`config.mk`:
```
export PLATFORM = ihp-sg13g2
export DESIGN_NAME = score_keeper_flat
export DESIGN_NICKNAME = d
export VERILOG_FILES = /design/src/rtl/score_pkg.sv /design/src/rtl/score_keeper_if.sv /design/src/rtl/score_round_eval.sv /design/src/rtl/score_keeper.sv /design/src/flat_wrapper.sv
export SDC_FILE = /design/constraint.sdc
export NUM_CORES = 1
export LEC_CHECK = 0
export CAP_MARGIN = 30
export CORE_MARGIN = 20
export CORE_UTILIZATION = 60
export CTS_CLUSTER_DIAMETER = 30
export DETAILED_ROUTE_END_ITERATION = 12
export DONT_BUFFER_PORTS = 1
export PLACE_DENSITY = 0.78
export SLEW_MARGIN = 10
export SYNTH_ARGS = -nofsm -noshare
export SYNTH_HDL_FRONTEND = slang
export SYNTH_SLANG_ARGS = --single-unit
```
`constraint.sdc`:
```
create_clock -name clk -period 5.85 [get_ports clk]
set_clock_uncertainty 0.2 [all_clocks]
set_input_delay 1.17 -clock clk [delete_from_list [all_inputs] [get_ports clk]]
set_output_delay 1.17 -clock clk [all_outputs]
set_load 0.01 [all_outputs]
```
`src/rtl/score_pkg.sv`:
```
// score_pkg: shared types and constants for the score_keeper round-scoring engine.
//   code_e   - per-channel 2-bit code (miss / hit / bonus / penalty)
//   state_e  - round FSM states
//   flags_t  - flags accumulated while scanning the channels of one round
//   PENALTY_PTS - points removed by a penalty round (only when SCORE_PENALTY_EN is defined)
package score_pkg;

    typedef enum logic [1:0] {
        CODE_MISS  = 2'd0,
        CODE_HIT   = 2'd1,
        CODE_BONUS = 2'd2,
        CODE_PEN   = 2'd3
    } code_e;

    typedef enum logic [1:0] {
        ST_IDLE   = 2'd0,
        ST_SCAN   = 2'd1,
        ST_COMMIT = 2'd2
    } state_e;

    typedef struct packed {
        logic any_bonus;
        logic any_pen;
        logic all_hit;
    } flags_t;

    // all_hit starts true and is knocked down by any non-hit channel
    localparam flags_t FLAGS_INIT = '{any_bonus: 1'b0, any_pen: 1'b0, all_hit: 1'b1};

    localparam int unsigned PENALTY_PTS = 3;

endpackage

```
`src/rtl/score_keeper_if.sv`:
```
// score_keeper_if: request/result bundle between the game controller and score_keeper.
//   codes      - 2*N_CH channel codes, channel i at [2i+1:2i]
//   start_calc - request a round evaluation
//   new_game   - restart score and streak, keep high_score
//   busy       - round in progress
//   done       - one-cycle pulse when score/high_score are updated
//   score, high_score, new_record, streak - round results
// master = game controller side, slave = score_keeper side.
interface score_keeper_if #(
    parameter int unsigned N_CH     = 2,
    parameter int unsigned SCORE_W  = 11,
    parameter int unsigned STREAK_W = 4
);
    logic [2*N_CH-1:0]   codes;
    logic                start_calc;
    logic                new_game;
    logic                busy;
    logic                done;
    logic [SCORE_W-1:0]  score;
    logic [SCORE_W-1:0]  high_score;
    logic                new_record;
    logic [STREAK_W-1:0] streak;

    modport master (
        output codes, start_calc, new_game,
        input  busy, done, score, high_score, new_record, streak
    );

    modport slave (
        input  codes, start_calc, new_game,
        output busy, done, score, high_score, new_record, streak
    );
endinterface

```
`src/rtl/score_round_eval.sv`:
```
// score_round_eval: combinational round classification and scoring arithmetic.
//   flags        - accumulated any_bonus / any_pen / all_hit for the round
//   streak       - current consecutive all-hit count
//   score        - current running score
//   high_score   - current best score
//   score_next_c - score after this round (saturating / floored)
//   high_next_c  - high score after this round
//   streak_next_c- streak after this round
//   record_c     - this round raises high_score
// Class priority: penalty > bonus > all-hit > base.
module score_round_eval
    import score_pkg::*;
#(
    parameter int unsigned SCORE_W     = 11,
    parameter int unsigned STREAK_W    = 4,
    parameter int unsigned STREAK_LEN  = 3,
    parameter int unsigned BASE_PTS    = 1,
    parameter int unsigned ALL_HIT_PTS = 10,
    parameter int unsigned BONUS_PTS   = 5
) (
    input  flags_t              flags,
    input  logic [STREAK_W-1:0] streak,
    input  logic [SCORE_W-1:0]  score,
    input  logic [SCORE_W-1:0]  high_score,
    output logic [SCORE_W-1:0]  score_next_c,
    output logic [SCORE_W-1:0]  high_next_c,
    output logic [STREAK_W-1:0] streak_next_c,
    output logic                record_c
);

    localparam int unsigned SUM_W = SCORE_W + 2;
    localparam logic [SUM_W-1:0]    SCORE_MAX  = {2'b00, {SCORE_W{1'b1}}};
    localparam logic [STREAK_W-1:0] STREAK_MAX = {STREAK_W{1'b1}};

    logic [STREAK_W-1:0] streak_inc;
    logic [SUM_W-1:0]    pts;
    logic [SUM_W-1:0]    sum;
    logic [SUM_W-1:0]    score_ext;

    // Classify the round and compute the clamped score
    always_comb begin
        streak_inc    = (streak == STREAK_MAX) ? streak : streak + STREAK_W'(1);
        score_ext     = {2'b00, score};
        pts           = SUM_W'(BASE_PTS);
        sum           = '0;
        streak_next_c = '0;
        score_next_c  = score;

        if (flags.any_pen) begin
            // Floor at zero rather than wrapping
            if (score_ext >= SUM_W'(PENALTY_PTS)) begin
                sum = score_ext - SUM_W'(PENALTY_PTS);
            end else begin
                sum = '0;
            end
            score_next_c = sum[SCORE_W-1:0];
        end else begin
            if (flags.any_bonus) begin
                pts = SUM_W'(BONUS_PTS);
            end else if (flags.all_hit) begin
                streak_next_c = streak_inc;
                // Doubling uses the streak including this round
                if (32'(streak_inc) >= STREAK_LEN) begin
                    pts = SUM_W'(2 * ALL_HIT_PTS);
                end else begin
                    pts = SUM_W'(ALL_HIT_PTS);
                end
            end else begin
                pts = SUM_W'(BASE_PTS);
            end
            sum = score_ext + pts;
            if (sum > SCORE_MAX) begin
                score_next_c = SCORE_MAX[SCORE_W-1:0];
            end else begin
                score_next_c = sum[SCORE_W-1:0];
            end
        end

        // Strictly greater raises the record; penalty rounds never do
        record_c    = !flags.any_pen && (score_next_c > high_score);
        high_next_c = record_c ? score_next_c : high_score;
    end

endmodule

```
`src/rtl/score_keeper.sv`:
```
// score_keeper: round-scoring engine for the Blast game.
//   clk, rst - clock and synchronous active-high reset
//   bus      - score_keeper_if slave port (codes, start_calc, new_game in;
//              busy, done, score, high_score, new_record, streak out)
// A round latches codes on start_calc in IDLE, scans one channel per cycle
// in SCAN (N_CH cycles), then updates results in COMMIT; done is visible
// N_CH+2 cycles after the start cycle.
// Optional feature: define SCORE_PENALTY_EN to make code 3 a penalty round;
// otherwise code 3 behaves as a miss.
module score_keeper
    import score_pkg::*;
#(
    parameter int unsigned N_CH        = 2,
    parameter int unsigned SCORE_W     = 11,
    parameter int unsigned INIT_SCORE  = 55,
    parameter int unsigned BASE_PTS    = 1,
    parameter int unsigned ALL_HIT_PTS = 10,
    parameter int unsigned BONUS_PTS   = 5,
    parameter int unsigned STREAK_LEN  = 3,
    parameter int unsigned STREAK_W    = 4
) (
    input  logic          clk,
    input  logic          rst,
    score_keeper_if.slave bus
);

    localparam int unsigned IDX_W = (N_CH > 1) ? $clog2(N_CH) : 1;
    localparam logic [IDX_W-1:0] IDX_LAST = IDX_W'(N_CH - 1);

    state_e              state;
    logic [2*N_CH-1:0]   shadow;
    logic [IDX_W-1:0]    idx;
    flags_t              flags;
    flags_t              flags_next_c;
    code_e               cur_code;

    logic [SCORE_W-1:0]  score;
    logic [SCORE_W-1:0]  high_score;
    logic [STREAK_W-1:0] streak;
    logic                busy;
    logic                done;
    logic                new_record;

    logic [SCORE_W-1:0]  score_next_c;
    logic [SCORE_W-1:0]  high_next_c;
    logic [STREAK_W-1:0] streak_next_c;
    logic                record_c;

    // Fold the channel under scan into the round flags
    always_comb begin
        cur_code     = code_e'(shadow[{idx, 1'b0} +: 2]);
        flags_next_c = flags;
        if (cur_code != CODE_HIT) begin
            flags_next_c.all_hit = 1'b0;
        end
        if (cur_code == CODE_BONUS) begin
            flags_next_c.any_bonus = 1'b1;
        end
`ifdef SCORE_PENALTY_EN
        if (cur_code == CODE_PEN) begin
            flags_next_c.any_pen = 1'b1;
        end
`endif
    end

    score_round_eval #(
        .SCORE_W    (SCORE_W),
        .STREAK_W   (STREAK_W),
        .STREAK_LEN (STREAK_LEN),
        .BASE_PTS   (BASE_PTS),
        .ALL_HIT_PTS(ALL_HIT_PTS),
        .BONUS_PTS  (BONUS_PTS)
    ) u_eval (
        .flags        (flags),
        .streak       (streak),
        .score        (score),
        .high_score   (high_score),
        .score_next_c (score_next_c),
        .high_next_c  (high_next_c),
        .streak_next_c(streak_next_c),
        .record_c     (record_c)
    );

    // Round FSM with registered outputs; new_game aborts from any state
    always_ff @(posedge clk) begin
        if (rst) begin
            state      <= ST_IDLE;
            shadow     <= '0;
            idx        <= '0;
            flags      <= FLAGS_INIT;
            score      <= SCORE_W'(INIT_SCORE);
            high_score <= SCORE_W'(INIT_SCORE);
            streak     <= '0;
            busy       <= 1'b0;
            done       <= 1'b0;
            new_record <= 1'b0;
        end else begin
            done       <= 1'b0;
            new_record <= 1'b0;
            if (bus.new_game) begin
                state  <= ST_IDLE;
                score  <= SCORE_W'(INIT_SCORE);
                streak <= '0;
                busy   <= 1'b0;
            end else begin
                case (state)
                    ST_IDLE: begin
                        if (bus.start_calc) begin
                            shadow <= bus.codes;
                            idx    <= '0;
                            flags  <= FLAGS_INIT;
                            busy   <= 1'b1;
                            state  <= ST_SCAN;
                        end
                    end
                    ST_SCAN: begin
                        flags <= flags_next_c;
                        idx   <= idx + IDX_W'(1);
                        if (idx == IDX_LAST) begin
                            state <= ST_COMMIT;
                        end
                    end
                    ST_COMMIT: begin
                        score      <= score_next_c;
                        high_score <= high_next_c;
                        streak     <= streak_next_c;
                        new_record <= record_c;
                        done       <= 1'b1;
                        busy       <= 1'b0;
                        state      <= ST_IDLE;
                    end
                    default: begin
                        busy  <= 1'b0;
                        state <= ST_IDLE;
                    end
                endcase
            end
        end
    end

    assign bus.busy       = busy;
    assign bus.done       = done;
    assign bus.score      = score;
    assign bus.high_score = high_score;
    assign bus.new_record = new_record;
    assign bus.streak     = streak;

endmodule
```
`src/flat_wrapper.sv`:
```
// flat-port wrapper written by rule: the top's interface ports become plain ports
module score_keeper_flat import score_pkg::*;
#(
    parameter int unsigned N_CH        = 2,
    parameter int unsigned SCORE_W     = 11,
    parameter int unsigned INIT_SCORE  = 55,
    parameter int unsigned BASE_PTS    = 1,
    parameter int unsigned ALL_HIT_PTS = 10,
    parameter int unsigned BONUS_PTS   = 5,
    parameter int unsigned STREAK_LEN  = 3,
    parameter int unsigned STREAK_W    = 4
)
  (clk, rst, bus_codes, bus_start_calc, bus_new_game, bus_busy, bus_done, bus_score, bus_high_score, bus_new_record, bus_streak);
  score_keeper_if #(.N_CH(N_CH), .SCORE_W(SCORE_W), .STREAK_W(STREAK_W)) bus_i ();
  input  logic clk;
  input  logic rst;
  input wire logic [$bits(bus_i.codes)-1:0] bus_codes;
  input wire logic [$bits(bus_i.start_calc)-1:0] bus_start_calc;
  input wire logic [$bits(bus_i.new_game)-1:0] bus_new_game;
  output wire logic [$bits(bus_i.busy)-1:0] bus_busy;
  output wire logic [$bits(bus_i.done)-1:0] bus_done;
  output wire logic [$bits(bus_i.score)-1:0] bus_score;
  output wire logic [$bits(bus_i.high_score)-1:0] bus_high_score;
  output wire logic [$bits(bus_i.new_record)-1:0] bus_new_record;
  output wire logic [$bits(bus_i.streak)-1:0] bus_streak;
  assign bus_i.codes = bus_codes;
  assign bus_i.start_calc = bus_start_calc;
  assign bus_i.new_game = bus_new_game;
  assign bus_busy = bus_i.busy;
  assign bus_done = bus_i.done;
  assign bus_score = bus_i.score;
  assign bus_high_score = bus_i.high_score;
  assign bus_new_record = bus_i.new_record;
  assign bus_streak = bus_i.streak;
  score_keeper #(.N_CH(N_CH), .SCORE_W(SCORE_W), .INIT_SCORE(INIT_SCORE), .BASE_PTS(BASE_PTS), .ALL_HIT_PTS(ALL_HIT_PTS), .BONUS_PTS(BONUS_PTS), .STREAK_LEN(STREAK_LEN), .STREAK_W(STREAK_W)) u_core (.clk(clk), .rst(rst), .bus(bus_i));
endmodule
```
`ihp-sg13g2_excerpts/config.mk`:
```
# Excerpt of ihp-sg13g2/config.mk
# A value set with ?= is a default, which the design's own settings replace.
export DONT_USE_CELLS += \
sg13g2_lgcp_1 \
sg13g2_sighold \
sg13g2_slgcp_1 \
sg13g2_dfrbp_2
export IO_PLACER_V ?= Metal2
export IO_PLACER_H ?= Metal3
export MIN_ROUTING_LAYER    ?= Metal2
export MAX_ROUTING_LAYER    ?= Metal5
```
`ihp-sg13g2_excerpts/tech.lef`:
```
# Excerpt of ihp-sg13g2/lef/sg13g2_tech.lef
LAYER Metal2
  TYPE ROUTING ;
  DIRECTION VERTICAL ;
  PITCH 0.48 ;
  WIDTH 0.20 ;
END Metal2
LAYER Metal3
  TYPE ROUTING ;
  DIRECTION HORIZONTAL ;
  PITCH 0.42 ;
  WIDTH 0.20 ;
END Metal3
LAYER Metal4
  TYPE ROUTING ;
  DIRECTION VERTICAL ;
  PITCH 0.48 ;
  WIDTH 0.20 ;
END Metal4
LAYER Metal5
  TYPE ROUTING ;
  DIRECTION HORIZONTAL ;
  PITCH 0.42 ;
  WIDTH 0.20 ;
END Metal5
# Excerpt of ihp-sg13g2/lef/sg13g2_stdcell.lef
SITE CoreSite
  CLASS CORE ;
  SIZE 0.48 BY 3.78 ;
END CoreSite
```
`ihp-sg13g2_excerpts/setRC.tcl`:
```
# Excerpt of ihp-sg13g2/setRC.tcl
# Resistance in kohm and capacitance in pF, per um of wire. Final timing uses extracted values instead.
set_layer_rc -layer Metal2 -resistance 2.53519E-03 -capacitance 1.69121E-04
set_layer_rc -layer Metal3 -resistance 1.54329E-03 -capacitance 1.82832E-04
set_layer_rc -layer Metal4 -resistance 6.31424E-04 -capacitance 1.66454E-04
set_layer_rc -layer Metal5 -resistance 6.84051E-04 -capacitance 8.57431E-05
set_wire_rc -signal -resistance 2.07259E-03 -capacitance 1.73072E-04
set_wire_rc -clock -resistance 2.48603E-03 -capacitance 1.44812E-04
```
`ihp-sg13g2_excerpts/cells.lib`:
```
/* Excerpt of the cell library that the flow read, with its values unchanged. It holds, for a
   selection of cell families, the type with the most total area after synthesis (run 1). Some cells
   of the worst setup path after synthesis (run 1) are included. Some of that path's arcs have their
   delay table, with only the index points near the path's slews and loads. Of an arc's conditions,
   only those that set its delay on the path are kept. The other tables are samples, cut to their
   first index points. Other cells, attributes and tables are omitted. */
/* ihp-sg13g2/lib/sg13g2_stdcell_typ_1p20V_25C.lib */
library (sg13g2_stdcell_typ_1p20V_25C) {
  delay_model : table_lookup;
  capacitive_load_unit (1,pf);
  leakage_power_unit : "1pW";
  time_unit : "1ns";
  voltage_unit : "1V";
  input_threshold_pct_fall : 50;
  input_threshold_pct_rise : 50;
  nom_temperature : 25;
  nom_voltage : 1.2;
  output_threshold_pct_fall : 50;
  output_threshold_pct_rise : 50;
  slew_lower_threshold_pct_fall : 20;
  slew_lower_threshold_pct_rise : 20;
  slew_upper_threshold_pct_fall : 80;
  slew_upper_threshold_pct_rise : 80;
  operating_conditions (sg13g2_stdcell_typ_1p20V_25C) {
    process : 1;
    temperature : 25;
    voltage : 1.2;
  }
  power_lut_template (POWER_7x7ds1) {
    variable_1 : input_transition_time;
    variable_2 : total_output_net_capacitance;
  }
  lu_table_template (TIMING_DELAY_7x7ds1) {
    variable_1 : input_net_transition;
    variable_2 : total_output_net_capacitance;
  }
  power_lut_template (passive_POWER_7x1ds1) {
    variable_1 : input_transition_time;
  }
  cell (sg13g2_a21oi_1) {
    area : 9.072;
    cell_leakage_power : 114.477;
    pin (Y) {
      direction : "output";
      function : "!((A1*A2)+B1)";
    }
    pin (A1) {
      direction : "input";
      capacitance : 0.00301392;
    }
    pin (A2) {
      direction : "input";
      capacitance : 0.00304949;
    }
    pin (B1) {
      direction : "input";
      capacitance : 0.00287829;
    }
  }
  cell (sg13g2_a221oi_1) {
    area : 14.5152;
    pin (Y) {
      direction : "output";
      function : "!((A1*A2)+(B1*B2)+C1)";
      timing () {
        related_pin : "C1";
        timing_sense : negative_unate;
        timing_type : combinational;
        when : "(!A1 * !A2 * B1 * !B2)";
        cell_rise (TIMING_DELAY_7x7ds1) {
          index_1 ("0.0186, 0.0966");
          index_2 ("0.001, 0.0234");
          values ( \
            "0.0608354, 0.227885", \
            "0.0892334, 0.26018" \
          );
        }
      }
    }
    pin (A1) {
      direction : "input";
      capacitance : 0.00296655;
    }
    pin (A2) {
      direction : "input";
      capacitance : 0.00300247;
    }
    pin (B1) {
      direction : "input";
      capacitance : 0.00292453;
    }
    pin (B2) {
      direction : "input";
      capacitance : 0.00302059;
    }
    pin (C1) {
      direction : "input";
      capacitance : 0.0028559;
    }
  }
  cell (sg13g2_buf_8) {
    area : 23.5872;
    pin (X) {
      direction : "output";
      function : "A";
      timing () {
        related_pin : "A";
        timing_sense : positive_unate;
        timing_type : combinational;
        cell_rise (TIMING_DELAY_7x7ds1) {
          index_1 ("0.0186, 0.0966, 0.174");
          index_2 ("0.001, 0.1872");
          values ( \
            "0.0558704, 0.128711", \
            "0.0936785, 0.167695", \
            "0.118276, 0.194256" \
          );
        }
      }
    }
    pin (A) {
      direction : "input";
      capacitance : 0.00856578;
    }
  }
  cell (sg13g2_dfrbpq_1) {
    area : 48.9888;
    cell_leakage_power : 510.516;
    pin (Q) {
      direction : "output";
      function : "IQ";
      timing () {
        related_pin : "CLK";
        timing_sense : non_unate;
        timing_type : rising_edge;
        cell_rise (TIMING_DELAY_7x7ds1) {
          index_1 ("0.0186, 0.0966");
          index_2 ("0.001, 0.0234");
          values ( \
            "0.156312, 0.221556", \
            "0.193883, 0.259702" \
          );
        }
      }
    }
    pin (CLK) {
      direction : "input";
      capacitance : 0.00276968;
      internal_power () {
        rise_power (passive_POWER_7x1ds1) {
          index_1 ("0.0186, 0.0966");
          values ( \
            "0.0110468, 0.0106605" \
          );
        }
      }
    }
    pin (D) {
      direction : "input";
      capacitance : 0.00141962;
    }
    pin (RESET_B) {
      direction : "input";
      capacitance : 0.00508666;
    }
    ff (IQ,IQN) {
      clear : "RESET_B'";
      clocked_on : "CLK";
      next_state : "D";
    }
  }
  cell (sg13g2_mux2_1) {
    area : 18.144;
    cell_leakage_power : 246.339;
    pin (X) {
      direction : "output";
      function : "(!S*A0)+(S*A1)";
      timing () {
        related_pin : "S";
        timing_sense : negative_unate;
        timing_type : combinational;
        when : "(A0 * !A1)";
        cell_fall (TIMING_DELAY_7x7ds1) {
          index_1 ("0.0186, 0.0966, 0.174, 0.3294");
          index_2 ("0.001, 0.0234");
          values ( \
            "0.138607, 0.204684", \
            "0.171992, 0.237997", \
            "0.193266, 0.259153", \
            "0.223782, 0.289763" \
          );
        }
      }
      internal_power () {
        related_pin : "S";
        rise_power (POWER_7x7ds1) {
          index_1 ("0.0186, 0.0966, 0.174");
          index_2 ("0.001, 0.0234, 0.039");
          values ( \
            "0.00907677, 0.00945737, 0.00948487", \
            "0.00898543, 0.00934673, 0.00940513", \
            "0.00895423, 0.00924473, 0.00930633" \
          );
        }
      }
    }
    pin (A0) {
      direction : "input";
      capacitance : 0.00278055;
    }
    pin (A1) {
      direction : "input";
      capacitance : 0.00288461;
    }
    pin (S) {
      direction : "input";
      capacitance : 0.00505031;
    }
  }
  cell (sg13g2_nand4_1) {
    area : 10.8864;
    pin (Y) {
      direction : "output";
      function : "!(A*B*C*D)";
      timing () {
        related_pin : "D";
        timing_sense : negative_unate;
        timing_type : combinational;
        cell_fall (TIMING_DELAY_7x7ds1) {
          index_1 ("0.0966, 0.174");
          index_2 ("0.001, 0.0234");
          values ( \
            "0.108794, 0.289985", \
            "0.1265, 0.313436" \
          );
        }
      }
    }
    pin (A) {
      direction : "input";
      capacitance : 0.00287103;
    }
    pin (B) {
      direction : "input";
      capacitance : 0.00301034;
    }
    pin (C) {
      direction : "input";
      capacitance : 0.00302907;
    }
    pin (D) {
      direction : "input";
      capacitance : 0.00299934;
    }
  }
  cell (sg13g2_nor2_1) {
    area : 7.2576;
    cell_leakage_power : 82.9235;
    pin (Y) {
      direction : "output";
      function : "!(A+B)";
    }
    pin (A) {
      direction : "input";
      capacitance : 0.00304068;
    }
    pin (B) {
      direction : "input";
      capacitance : 0.00291906;
    }
  }
  cell (sg13g2_nor2b_1) {
    area : 9.072;
    pin (Y) {
      direction : "output";
      function : "!(A+!B_N)";
      timing () {
        related_pin : "B_N";
        timing_sense : positive_unate;
        timing_type : combinational;
        cell_rise (TIMING_DELAY_7x7ds1) {
          index_1 ("0.0186, 0.0966");
          index_2 ("0.001, 0.0234");
          values ( \
            "0.0718906, 0.203199", \
            "0.105429, 0.236985" \
          );
        }
      }
    }
    pin (A) {
      direction : "input";
      capacitance : 0.00292348;
    }
    pin (B_N) {
      direction : "input";
      capacitance : 0.00226593;
    }
  }
  cell (sg13g2_or4_1) {
    area : 14.5152;
    pin (X) {
      direction : "output";
      function : "(A+B+C+D)";
      timing () {
        related_pin : "C";
        timing_sense : positive_unate;
        timing_type : combinational;
        cell_fall (TIMING_DELAY_7x7ds1) {
          index_1 ("0.0186, 0.0966");
          index_2 ("0.001, 0.0234");
          values ( \
            "0.166238, 0.252877", \
            "0.191865, 0.279143" \
          );
        }
      }
    }
    pin (A) {
      direction : "input";
      capacitance : 0.00258785;
    }
    pin (B) {
      direction : "input";
      capacitance : 0.00249715;
    }
    pin (C) {
      direction : "input";
      capacitance : 0.00246439;
    }
    pin (D) {
      direction : "input";
      capacitance : 0.00238229;
    }
  }
}
```
Cells and area after synthesis (run 1), for the excerpt's cell types
Cells by type
  dfrbpq_1: number 38, area 1861.6 sq um
  mux2_1: number 17, area 308.4 sq um
  a21oi_1: number 32, area 290.3 sq um
  nor2_1: number 38, area 275.8 sq um
  a221oi_1: number 11, area 159.7 sq um
  nor2b_1: number 10, area 90.7 sq um
  nand4_1: number 8, area 87.1 sq um
  buf_8: number 3, area 70.8 sq um
  or4_1: number 4, area 58.1 sq um
  types not in the excerpt (29): number 201, area 1915.9 sq um
  total: number 362, area 5118.3 sq um

Cell delays on the worst setup path before layout (run 1)
Ideal clock, no wire load.
Start of the path
  kind: register to register
  launch clock arrival: 0.0000 ns
Arcs
  dfrbpq_1: timing arc CLK -> Q, transitions rise -> rise, input transition 0.0000 ns, fanout 3, load capacitance 0.0152 pF, cell delay 0.1888 ns, output arrival 0.1888 ns
  buf_2: timing arc A -> X, transitions rise -> rise, input transition 0.0719 ns, fanout 10, load capacitance 0.0300 pF, cell delay 0.1265 ns, output arrival 0.3153 ns
  nor2b_1: timing arc B_N -> Y, transitions rise -> rise, input transition 0.0725 ns, fanout 2, load capacitance 0.0063 pF, cell delay 0.1260 ns, output arrival 0.4413 ns
  a21oi_1: timing arc A2 -> Y, transitions rise -> fall, input transition 0.0708 ns, fanout 1, load capacitance 0.0028 pF, cell delay 0.0710 ns, output arrival 0.5123 ns
  a221oi_1: timing arc C1 -> Y, transitions fall -> rise, input transition 0.0629 ns, fanout 5, load capacitance 0.0212 pF, cell delay 0.2292 ns, output arrival 0.7415 ns
  mux2_1: timing arc S -> X, transitions rise -> fall, input transition 0.3288 ns, fanout 1, load capacitance 0.0028 pF, cell delay 0.2289 ns, output arrival 0.9704 ns
  a221oi_1: timing arc C1 -> Y, transitions fall -> rise, input transition 0.0349 ns, fanout 2, load capacitance 0.0062 pF, cell delay 0.1059 ns, output arrival 1.0762 ns
  nand4_1: timing arc D -> Y, transitions rise -> fall, input transition 0.1475 ns, fanout 1, load capacitance 0.0024 pF, cell delay 0.1321 ns, output arrival 1.2084 ns
  or4_1: timing arc C -> X, transitions fall -> fall, input transition 0.0753 ns, fanout 1, load capacitance 0.0029 pF, cell delay 0.1922 ns, output arrival 1.4005 ns
  nand4_1: timing arc D -> Y, transitions fall -> rise, input transition 0.0418 ns, fanout 1, load capacitance 0.0022 pF, cell delay 0.0479 ns, output arrival 1.4484 ns
  nand2b_2: timing arc A_N -> Y, transitions rise -> rise, input transition 0.0392 ns, fanout 3, load capacitance 0.0189 pF, cell delay 0.1051 ns, output arrival 1.5536 ns
  buf_8: timing arc A -> X, transitions rise -> rise, input transition 0.0562 ns, fanout 10, load capacitance 0.0489 pF, cell delay 0.0930 ns, output arrival 1.6465 ns
  mux2_1: timing arc S -> X, transitions rise -> fall, input transition 0.0390 ns, fanout 1, load capacitance 0.0014 pF, cell delay 0.1486 ns, output arrival 1.7951 ns
End of the path
  data arrival time: 1.7951 ns
  required time: 5.5281 ns
  slack: 3.7330 ns

==> results of run 1 <==
cell usage after synthesis:
master	count
a21o_1	10
a21oi_1	32
a21oi_2	1
a221oi_1	11
a22oi_1	3
and2_1	8
and3_1	3
buf_1	6
buf_16	1
buf_2	4
buf_4	2
buf_8	3
dfrbpq_1	38
inv_1	22
mux2_1	17
nand2_1	32
nand2_2	2
nand2b_1	8
nand2b_2	2
nand3_1	15
nand3b_1	3
nand4_1	8
nor2_1	38
nor2_2	1
nor2b_1	10
nor2b_2	1
nor3_1	13
nor3_2	2
nor4_1	7
nor4_2	1
o21ai_1	27
or2_1	13
or3_1	2
or3_2	2
or4_1	4
tiehi	1
xnor2_1	7
xor2_1	2
routing by layer:
layer / up-vias / global-route usage [%] / part of all wire (%)
Metal4: 6 / 0.673 / 7.9
Metal5: - / 0 / 0.21
Metal1: 1345 / - / -
Metal2: 1195 / 21.6 / 49
Metal3: 131 / 12.4 / 43
flip-flops by register name (all words and copies together), names as in the netlist, 2 cells and up:
register	cells
u_core.bus.high_score	11
u_core.bus.score	11
u_core.bus.streak	4
u_core.flags	2
u_core.shadow	4
u_core.state	2
per-stage QoR:
step | power [µW] | hold slack (ns) | cells | util, % | worst slack (ns)
2_1_floorplan | 374 | 0.0768 | 399 | - | 3.73
3_3_place_gp | 376 | 0.0836 | 394 | 65.4 | 3.20
3_5_place_dp | 377 | 0.0861 | 394 | 65.4 | 3.17
4_1_cts | 495 | 0.0976 | 405 | 67.2 | 3.16
5_1_grt | 510 | 0.118 | 405 | 67.2 | 2.91
6_report | 493 | 0.100 | 405 | 67.2 | 3.12
cells by family after synthesis:
logic type	count (synthesis)
AOI/OAI and AO/OA	84
other	1
muxes	17
and+or+nand+nor	175
DFF	38
buffers and inverters	38
xor gates and xnor gates	9
cell type report:
cell class | count | area share, %
multi-input cells | 285 | 54.0
flip-flops and latches | 38 | 34.6
tie cells | 38 | 5.12
clock buffers | 9 | 2.43
inverters | 22 | 2.22
repair buffers | 11 | 1.48
clock inverters | 2 | 0.202
how the worst max path moves through the flow:
stage / depth (start not counted) / startpoint / slack (ns) / endpoint
floorplan: 12 / u_core.bus.score[1]$_SDFFE_PP1P_ / 3.73 / u_core.bus.high_score[5]$_SDFFE_PP1P_
global placement: 12 / u_core.flags[0]$_SDFFE_PP1P_ / 3.20 / u_core.bus.high_score[9]$_SDFFE_PP0P_
detailed placement: 12 / u_core.flags[0]$_SDFFE_PP1P_ / 3.17 / u_core.bus.high_score[6]$_SDFFE_PP0P_
CTS: 12 / u_core.flags[0]$_SDFFE_PP1P_ / 3.16 / u_core.bus.high_score[6]$_SDFFE_PP0P_
global route: 12 / u_core.flags[0]$_SDFFE_PP1P_ / 2.91 / u_core.bus.high_score[5]$_SDFFE_PP1P_
finish: 12 / u_core.flags[0]$_SDFFE_PP1P_ / 3.12 / u_core.bus.high_score[10]$_SDFFE_PP0P_
worst max-delay path: stages (launching register included):
cell and delay [ns]:
dfrbpq_1 0.27, nor2b_2 0.16, buf_1 0.20, nand3b_1 0.32, or2_1 0.21, and2_1 0.12
a221oi_1 0.17, nand4_1 0.14, or4_1 0.21, nand4_1 0.06, nand2b_2 0.14, buf_1 0.21
mux2_1 0.20
power by group through the flow:
stage | combinational, µW | clock, µW | sequential (µW)
floorplan | 25.3 | 0 | 349
global placement | 27.0 | 0 | 349
detailed placement | 27.5 | 0 | 349
CTS | 27.7 | 123 | 345
global route | 31.6 | 133 | 345
finish | 28.3 | 120 | 345
==> impl_metrics.csv, run 1 <==
group,metric,value,unit
power,p_leak,0.179,µW
critical_path,worstSetupStartpointType,"register",
drt,routedWlPerCell,25.5,µm
power,p_per_area,91.6,mW/mm²
global_routing,gr-usage-all-layers,8.34,%
drt,wl_metal2,5110,µm
timing,fin_crit,2.73,ns
clocking,numCtsBuffers,9,
layout,fin_area,0.00538,mm²
logic_synthesis,synth-xor-area-share,2.55,%
global_routing,grt_pass1_wl,16300,µm
clocking,insertion_delay,0.24,ns
logic_synthesis,synth_comb_area_leader,"simple AND/OR/NAND/NOR gates",
die,num_tap_cells,0,
timing,finalHoldViolCount,0,
logic_synthesis,syn_area_per_cell,14.1,µm²
hold_path,hold_path_end,"u_core.shadow[1]$_SDFFE_PP0P_",
timing,fin_crit_sh,46.6,%
drt,vias,2677,
critical_path,r2r_setup_slack,3.12,ns
logic_synthesis,yosysSeqAreaShare,36.4,%
timing,drv_fanout,0,
drt,drtAntennaViolNets,0,
clocking,clkTransAtPathRegs,0.04,ns
drt,routed_wl,10300,µm
hold_path,holdPathStages,2,
place,gp_congestion,0.504,
critical_path,crit_arrival,2.64,ns
critical_path,cp.required,5.77,ns
die,io_pins,37,
power,sequentialPowerShare,70.0,%
power,p_int,411,µW
global_routing,grt_pass1_vias,2529,
die,die_h,132,µm
logic_synthesis,synth_seq_cells,38,
drt,route.metal3.wl,4400,µm
critical_path,crit_path_end_kind,"register",
clocking,cts.repair.resized,0,
logic_synthesis,synth-simple-area-share,31.2,%
status,status,"finished clean",
clocking,cts_tree,"done",
layout,nets,413,
critical_path,r2r_start,"u_core.flags[0]$_SDFFE_PP1P_",
die,die_area,0.0175,mm²
logic_synthesis,syn-cell-area,0.00512,mm²
hold_path,hold_class,"register to register",
critical_path,worstPathMaxFanout,8,
layout,multi_input_area,0.00290,mm²
logic_synthesis,synth.distinct_cells,38,
critical_path,critical_path_class,"register to register",
layout,regArea,0.00186,mm²
timing,rsz0062_at_grt,"no",
power,p_comb_share,5.7,%
critical_path,r2r_cells,12,
clocking,cts_root_buf,"buf_4",
drt,viasPerCell,6.61,
clocking,clk_path_buf_depth,2,
power,power_frac_clock,24.3,%
die,num_rows,23,
drt,drc_errors,0,
hold_path,hold_path.startpoint,"u_core.shadow[1]$_SDFFE_PP0P_",
layout,final_cell_mix,"nor2_1, dfrbpq_1, tiehi",
logic_synthesis,netlist.area_leader.share,36.4,%
timing,clock.fmax,0.367,GHz
logic_synthesis,synthMuxAreaShare,6.03,%
logic_synthesis,synth_cells,362,
timing,finalSetupViolations,0,
layout,area_growth,5.18,%
power,ir_drop,1260,µV
place,dp_hpwl,8080,µm
timing,tns,0,ns
die,die_w,132,µm
layout,drive_above_1_share,5.19,%
drt,metal4WireLength,816,µm
logic_synthesis,synthTopCellsByArea,"dfrbpq_1, mux2_1, a21oi_1, nor2_1, o21ai_1",
global_routing,gr-total-overflow,0,
drt,first_pass_iters,4,
logic_synthesis,synth-compound-area-share,17.0,%
place,dpl_cell_area,0.00524,mm²
power,switching_share,16.6,%
layout,fill_cells,445,
critical_path,r2r-end,"u_core.bus.high_score[10]$_SDFFE_PP0P_",
timing,timing.final.max_slew_violations,0,
drt,drt-initial-drc-count,158,
die,initial_core_util,63.9,%
global_routing,grt_max_degree,32,
global_routing,antenna_found_initial,0,
layout,num_antenna_cells,0,
timing,worst_pin_slew,0.427,ns
place,port_buffers,0,
flow_run,maxCapViolCount,0,
clocking,postCtsHoldBufs,0,
timing,slew_headroom,83.0,%
power,switchingPower,82.0,µW
clocking,htreeDepth,3,
die,core_area,0.00801,mm²
logic_synthesis,synth_warnings,1,
clocking,cts.sinks,38,
clocking,postCtsSetupRepairBufs,0,
logic_synthesis,yosys.area.top_type,"dfrbpq_1",
Note: power is estimated with default switching activity, not from simulation.
==> run 2, diff against run 1 <==
--- a/config.mk
+++ b/config.mk
@@ -5,13 +5,14 @@
 export SDC_FILE = /design/constraint.sdc
 export NUM_CORES = 1
 export LEC_CHECK = 0
+export ABC_AREA = 1
 export CAP_MARGIN = 30
 export CORE_MARGIN = 20
-export CORE_UTILIZATION = 60
+export CORE_UTILIZATION = 56
 export CTS_CLUSTER_DIAMETER = 30
 export DETAILED_ROUTE_END_ITERATION = 12
 export DONT_BUFFER_PORTS = 1
-export PLACE_DENSITY = 0.78
+export PLACE_DENSITY = 0.77
 export SLEW_MARGIN = 10
 export SYNTH_ARGS = -nofsm -noshare
 export SYNTH_HDL_FRONTEND = slang
==> constraint.sdc (replaced) <==
create_clock -name clk -period 2.5 [get_ports clk]
set_clock_uncertainty 0.2 [all_clocks]
set_input_delay 0.5 -clock clk [delete_from_list [all_inputs] [get_ports clk]]
set_output_delay 0.5 -clock clk [all_outputs]
set_load 0.01 [all_outputs]
==> run 2 against run 1 <==
The run now ends with negative setup slack unresolved. Sequential cell count is the same. Combinational power grew to 5.2 times the previous value. Design area shrank 7.9%. Synthesized cell count shrank 15%. Setup slack lost 3.3 ns. Global-route usage shrank 1.2 points. Cell count shrank 1.2%. Clock-buffer cell count is the same. Sequential power grew 140%. Core utilization grew 6.3 points.
==> impl_metrics.csv, run 2 <==
group,metric,value,unit
status,status,"complete, but fails checks",
status,violations,"negative setup slack",
critical_path,worstSetupStartpointType,"register",
die,die_area,0.0157,mm²
drt,viasPerCell,5.40,
drt,drtAntennaViolNets,0,
power,sequentialPowerShare,66.1,%
logic_synthesis,synth_common_cells,"nand2_1, inv_1, dfrbpq_1",
drt,routed_wl,7940,µm
clocking,clk_path_buf_depth,2,
logic_synthesis,synth-simple-area-share,31.5,%
flow_run,maxCapViolCount,0,
logic_synthesis,synth_comb_area_leader,"simple AND/OR/NAND/NOR gates",
timing,rsz0062_at_grt,"yes",
layout,fin_area,0.00496,mm²
critical_path,cpPeakStageDelay,0.19,ns
layout,nets,408,
critical_path,cp.required,2.41,ns
timing,timing.final.max_slew_violations,0,
layout,final_cell_mix,"nand2_1, buf_1, inv_1",
critical_path,crit_arrival,2.54,ns
power,switchingPower,225,µW
layout,fill_cells,337,
die,num_rows,21,
logic_synthesis,synthFlopType,"dfrbpq_1",
timing,fin_crit,2.63,ns
power,ir_drop,2140,µV
die,io_pins,37,
timing,worst_pin_slew,0.322,ns
power,power.total,1230,µW
logic_synthesis,synth_cells,307,
timing,clock.fmax,0.380,GHz
clocking,insertion_delay,0.23,ns
place,gp_congestion,0.494,
logic_synthesis,yosys.area.top_type,"dfrbpq_1",
die,die_h,125,µm
logic_synthesis,synth.distinct_cells,22,
critical_path,worstPathMaxFanout,7,
power,p_int,1000,µW
logic_synthesis,synthMuxAreaShare,0,%
timing,layout_setup_ws,-0.134,ns
place,dpl_worst_slack,-0.141,ns
drt,routedWlPerCell,19.9,µm
layout,reg_top3,"u_core.bus.high_score (11), u_core.bus.score (11)",
drt,drc_errors,0,
die,num_tap_cells,0,
timing,fin_crit_sh,105,%
global_routing,grt_pass1_wl,12500,µm
layout,final_common_cell,"nand2_1",
die,core_area,0.00674,mm²
logic_synthesis,yosysSeqAreaShare,45.8,%
timing,slew_headroom,87.1,%
layout,multi_input_area,0.00198,mm²
power,p_leak,0.134,µW
timing,drv_fanout,0,
power,power_frac_clock,22.0,%
timing,finalHoldViolCount,0,
critical_path,crit_path_end_kind,"register",
place,dpl.cell_count,371,
logic_synthesis,synth-compound-area-share,12.3,%
critical_path,cpMostUsedCell,"nand2_2",
logic_synthesis,synth_seq_cells,38,
timing,finalSetupViolations,12,
logic_synthesis,synth-xor-area-share,2.86,%
global_routing,gr-total-overflow,0,
global_routing,grt_max_degree,9,
die,die_w,125,µm
critical_path,critical_path_class,"register to register",
hold_path,hold_class,"register to register",
logic_synthesis,yosysMostFrequentCell,"nand2_1",
critical_path,critPathSlowestCell,"dfrbpq_2",
place,dpl_cell_area,0.00453,mm²
layout,area_growth,21.9,%
global_routing,grt_pass1_vias,2099,
clocking,numCtsBuffers,9,
die,initial_core_util,60.3,%
logic_synthesis,syn_area_per_cell,13.2,µm²
layout,num_antenna_cells,0,
drt,vias,2159,
drt,drt-initial-drc-count,86,
power,p_comb_share,12.0,%
layout,regArea,0.00187,mm²
clocking,clkTransAtPathRegs,0.04,ns
clocking,cts_tree,"done",
global_routing,gr-usage-all-layers,7.12,%
logic_synthesis,synthTopCellsByArea,"dfrbpq_1, nand2_1, a21oi_1, inv_1, nand3_1",
clocking,cts.sinks,38,
place,dp_hpwl,5990,µm
power,p_per_area,248,mW/mm²
clocking,postCtsHoldBufs,0,
logic_synthesis,synth_warnings,1,
logic_synthesis,netlist.area_leader.share,45.8,%
global_routing,antenna_found_initial,0,
clocking,cts_root_buf,"buf_4",
drt,first_pass_iters,4,
layout,layout.cells.non_filler,400,
place,port_buffers,0,
logic_synthesis,syn-cell-area,0.00407,mm²
clocking,htreeDepth,3,
layout,drive_above_1_share,15.5,%
power,switching_share,18.3,%
run 2: cell types whose count changed in the layout (fill, tap and decap cells not counted), moves of 9 or more:
| cell | change |
|---|---|
| inv_1 | +17 |
| nand2_1 | +40 |
| nand2_2 | +20 |
| nor2_1 | -24 |
| nor3_1 | -10 |
| or2_1 | -13 |
| a21o_1 | -9 |
| buf_1 | +33 |
| mux2_1 | -17 |
| a221oi_1 | -10 |
run 2: metrics by stage:
step	util [%]	setup TNS [ns]	hold WS, ns
4_1_cts	71.6	-0.876	0.0999
3_3_place_gp	67.2	0	0.0751
2_1_floorplan	-	-0.0880	0.0660
5_1_grt	73.5	-3.73	0.118
3_5_place_dp	67.2	-1.19	0.0873
6_report	73.5	-1.46	0.0980
run 2: final timing paths:
check                                                    from                                     to  slack, ns  depth (start not counted)
worst max-delay path             u_core.flags[0]$_SDFFE_PP1P_  u_core.bus.high_score[0]$_SDFFE_PP1P_      -0.13                         30
worst min-delay path            u_core.shadow[3]$_SDFFE_PP0P_          u_core.shadow[3]$_SDFFE_PP0P_        0.1                          2
worst max register to register   u_core.flags[0]$_SDFFE_PP1P_  u_core.bus.high_score[0]$_SDFFE_PP1P_      -0.13                         30
worst min register to register  u_core.shadow[3]$_SDFFE_PP0P_          u_core.shadow[3]$_SDFFE_PP0P_        0.1                          2
run 2: area by class of cell:
cell class / count / share of cell area [%]
Multi-Input combinational cell: 218 / 40.0
Sequential cell: 38 / 37.6
Timing Repair Buffer: 51 / 8.82
Tie cell: 38 / 5.56
Inverter: 44 / 5.16
Clock buffer: 9 / 2.64
Clock inverter: 2 / 0.220
run 2: per-layer routing:
| metal | track usage, % | vias to the layer above | routed length, µm |
|---|---|---|---|
| Metal5 | 0 | - | 0 |
| Metal4 | 0.120 | 0 | 374 |
| Metal3 | 10.9 | 80 | 3300 |
| Metal2 | 18.4 | 935 | 4270 |
| Metal1 | - | 1144 | - |
run 2: cells by family (layout without fill, tap and decap cells):
family	after synthesis	count (layout)
AO/OA/AOI/OAI	54	54
buffers and inverters	50	106
other	1	38
flip-flops	38	38
XOR/XNOR	8	8
AND/OR/NAND/NOR	156	156
run 2: worst max-delay path, delay by kind of cell, from the launching register on:
kind	cells	cell delay (ns)
DFF	1	0.19
AOI/OAI and AO/OA	1	0.12
buffers and inverters	4	0.28
and+or+nand+nor	25	1.73
run 2: repair_timing:
action                                 4_1_cts  5_1_grt
setup buffers                               15        4
endpoints found under the hold margin        0        0
setup endpoints to repair                   12       12
gates resized for setup                     13       19
pin swaps                                    9        9
run 2: power groups by stage:
stage,clock network [µW],logic [µW],registers (µW)
2_1_floorplan,0,85.4,820
3_3_place_gp,0,112,821
3_5_place_dp,0,114,821
4_1_cts,279,133,812
5_1_grt,301,163,812
6_report,270,147,812
==> run 3, diff against run 2 <==
--- a/config.mk
+++ b/config.mk
@@ -8,11 +8,10 @@
 export ABC_AREA = 1
 export CAP_MARGIN = 30
 export CORE_MARGIN = 20
-export CORE_UTILIZATION = 56
+export CORE_UTILIZATION = 40
 export CTS_CLUSTER_DIAMETER = 30
 export DETAILED_ROUTE_END_ITERATION = 12
 export DONT_BUFFER_PORTS = 1
-export PLACE_DENSITY = 0.77
 export SLEW_MARGIN = 10
 export SYNTH_ARGS = -nofsm -noshare
 export SYNTH_HDL_FRONTEND = slang
==> run 3 against run 2 <==
The run still ends with negative setup slack unresolved. Design area increased by 5.0%. Hold slack got worse by 0.0018 ns. Maximum frequency increased by 2.4%. Sequential share of layout area decreased by 1.8 points.
==> impl_metrics.csv, run 3 (synthesis results as in run 2) <==
group,metric,value,unit
status,status,"complete, but fails checks",
status,violations,"negative setup slack",
drt,drt-initial-drc-count,105,
die,io_pins,37,
layout,fill_cells,579,
layout,multi_input_area,0.00208,mm²
timing,layout_setup_ws,-0.0724,ns
drt,first_pass_iters,4,
layout,drive_above_1_share,21.2,%
drt,viasPerCell,5.14,
critical_path,worstSetupStartpointType,"register",
die,die_h,141,µm
layout,reg_top3,"u_core.bus.high_score (11), u_core.bus.score (11)",
global_routing,grt_max_degree,9,
place,gp_congestion,0.493,
die,initial_core_util,42.9,%
layout,nets,428,
clocking,insertion_delay,0.23,ns
clocking,htreeDepth,3,
clocking,postCtsHoldBufs,0,
drt,wl_metal2,4440,µm
clocking,cts.sinks,38,
die,num_rows,25,
layout,area_growth,28.0,%
timing,rsz0062_at_grt,"yes",
die,core_area,0.00948,mm²
critical_path,cpPeakStageDelay,0.19,ns
power,p_leak,0.284,µW
critical_path,worstPathMaxFanout,4,
die,num_tap_cells,0,
clocking,clk_path_buf_depth,2,
clocking,numCtsBuffers,9,
critical_path,crit_path_end_kind,"register",
drt,routedWlPerCell,19.7,µm
drt,vias,2159,
clocking,clkTransAtPathRegs,0.04,ns
timing,finalSetupViolations,12,
layout,final_common_cell,"buf_1",
critical_path,critical_path_class,"register to register",
place,port_buffers,0,
hold_path,hold_class,"register to register",
timing,fin_crit,2.57,ns
clocking,cts_tree,"done",
critical_path,critPathSlowestCell,"dfrbpq_2",
clocking,cts_root_buf,"buf_4",
global_routing,gr-usage-all-layers,5.94,%
flow_run,maxCapViolCount,0,
layout,fin_area,0.00520,mm²
power,p_per_area,239,mW/mm²
layout,regArea,0.00186,mm²
drt,routed_wl,8270,µm
die,die_area,0.0198,mm²
drt,drc_errors,0,
timing,timing.final.max_slew_violations,0,
layout,final_cell_mix,"buf_1, nand2_2, nand2_1",
critical_path,r2r_start,"u_core.flags[0]$_SDFFE_PP1P_",
layout,num_antenna_cells,0,
global_routing,gr-total-overflow,0,
timing,whs,0.0962,ns
place,dp_hpwl,6080,µm
critical_path,cp.required,2.41,ns
timing,worst_pin_slew,0.279,ns
timing,fin_crit_sh,103,%
timing,slew_headroom,88.9,%
timing,drv_fanout,0,
drt,metal4WireLength,171,µm
global_routing,grt_pass1_vias,2102,
critical_path,crit_arrival,2.48,ns
drt,route.metal3.wl,3650,µm
critical_path,crit_start,"u_core.flags[0]$_SDFFE_PP1P_",
die,die_w,141,µm
place,dpl_cell_area,0.00453,mm²
global_routing,antenna_found_initial,0,
timing,finalHoldViolCount,0,
critical_path,cpMostUsedCell,"nand2_2",
global_routing,grt_pass1_wl,13000,µm
power,ir_drop,2210,µV
drt,drtAntennaViolNets,0,
hold_path,hold_path.startpoint,"u_core.shadow[3]$_SDFFE_PP0P_",
timing,clock.fmax,0.389,GHz
==> run 3: cell types whose count changed in the layout (fill, tap and decap cells not counted), sizes merged <==
cell / before / now
buf: 60 / 80
==> run 3: path summary, 6_finish.rpt <==
check                                                             end  slack, ns  depth (start not counted)
worst max-delay path            u_core.bus.high_score[9]$_SDFFE_PP0P_      -0.07                         29
worst min-delay path                    u_core.shadow[3]$_SDFFE_PP0P_        0.1                          2
worst max register to register  u_core.bus.high_score[9]$_SDFFE_PP0P_      -0.07                         29
worst min register to register          u_core.shadow[3]$_SDFFE_PP0P_        0.1                          2
==> run 3: area by class of cell <==
type                       instances  share of cell area, %
clock buffer                       9                   2.51
clock inverter                     2                  0.209
sequential                        38                   35.8
tie                               38                   5.30
multi-input combinational        218                   40.0
inverter                          44                   4.99
timing repair buffer              71                   11.2
==> run 3: worst max-delay path: cells and delay by family, from the launching register on <==
family / cells / cell delay, ns
AO/OA/AOI/OAI: 1 / 0.13
buffers and inverters: 3 / 0.25
AND/OR/NAND/NOR: 25 / 1.69
flip-flops: 1 / 0.19
==> run 3: repair_timing <==
| item | in CTS | in global routing |
|---|---|---|
| setup buffers | 33 | 8 |
| resized for setup | 19 | 41 |
| hold endpoints to repair | 0 | 0 |
| setup endpoints to repair | 12 | 12 |
| pin swaps | 13 | 21 |
| gates cloned | 0 | 0 |
==> run 3: per-layer routing <==
layer / up-vias / part of all wire, % / track usage [%]
Metal1: 1195 / - / -
Metal3: 24 / 44 / 9.48
Metal2: 940 / 54 / 14.8
Metal4: 0 / 2.1 / 0.119
Metal5: - / 0 / 0
==> run 3: through the flow <==
stage	setup TNS, ns	total power, µW	std cells	setup slack (ns)	util (%)
floorplan	-0.0880	905	344	-0.0176	-
global placement	-1.31	933	371	-0.125	47.8
detailed placement	-1.15	934	371	-0.117	47.8
CTS	-0.493	1230	415	-0.0543	52.7
global route	-3.42	1300	420	-0.304	54.9
finish	-0.654	1240	420	-0.0724	54.9
==> run 3: power breakdown <==
| part | total [µW] | switching [µW] | internal [µW] |
|---|---|---|---|
| clock network | 272 | 137 | 134 |
| registers | 812 | 3.91 | 808 |
| logic | 159 | 91.1 | 68.0 |
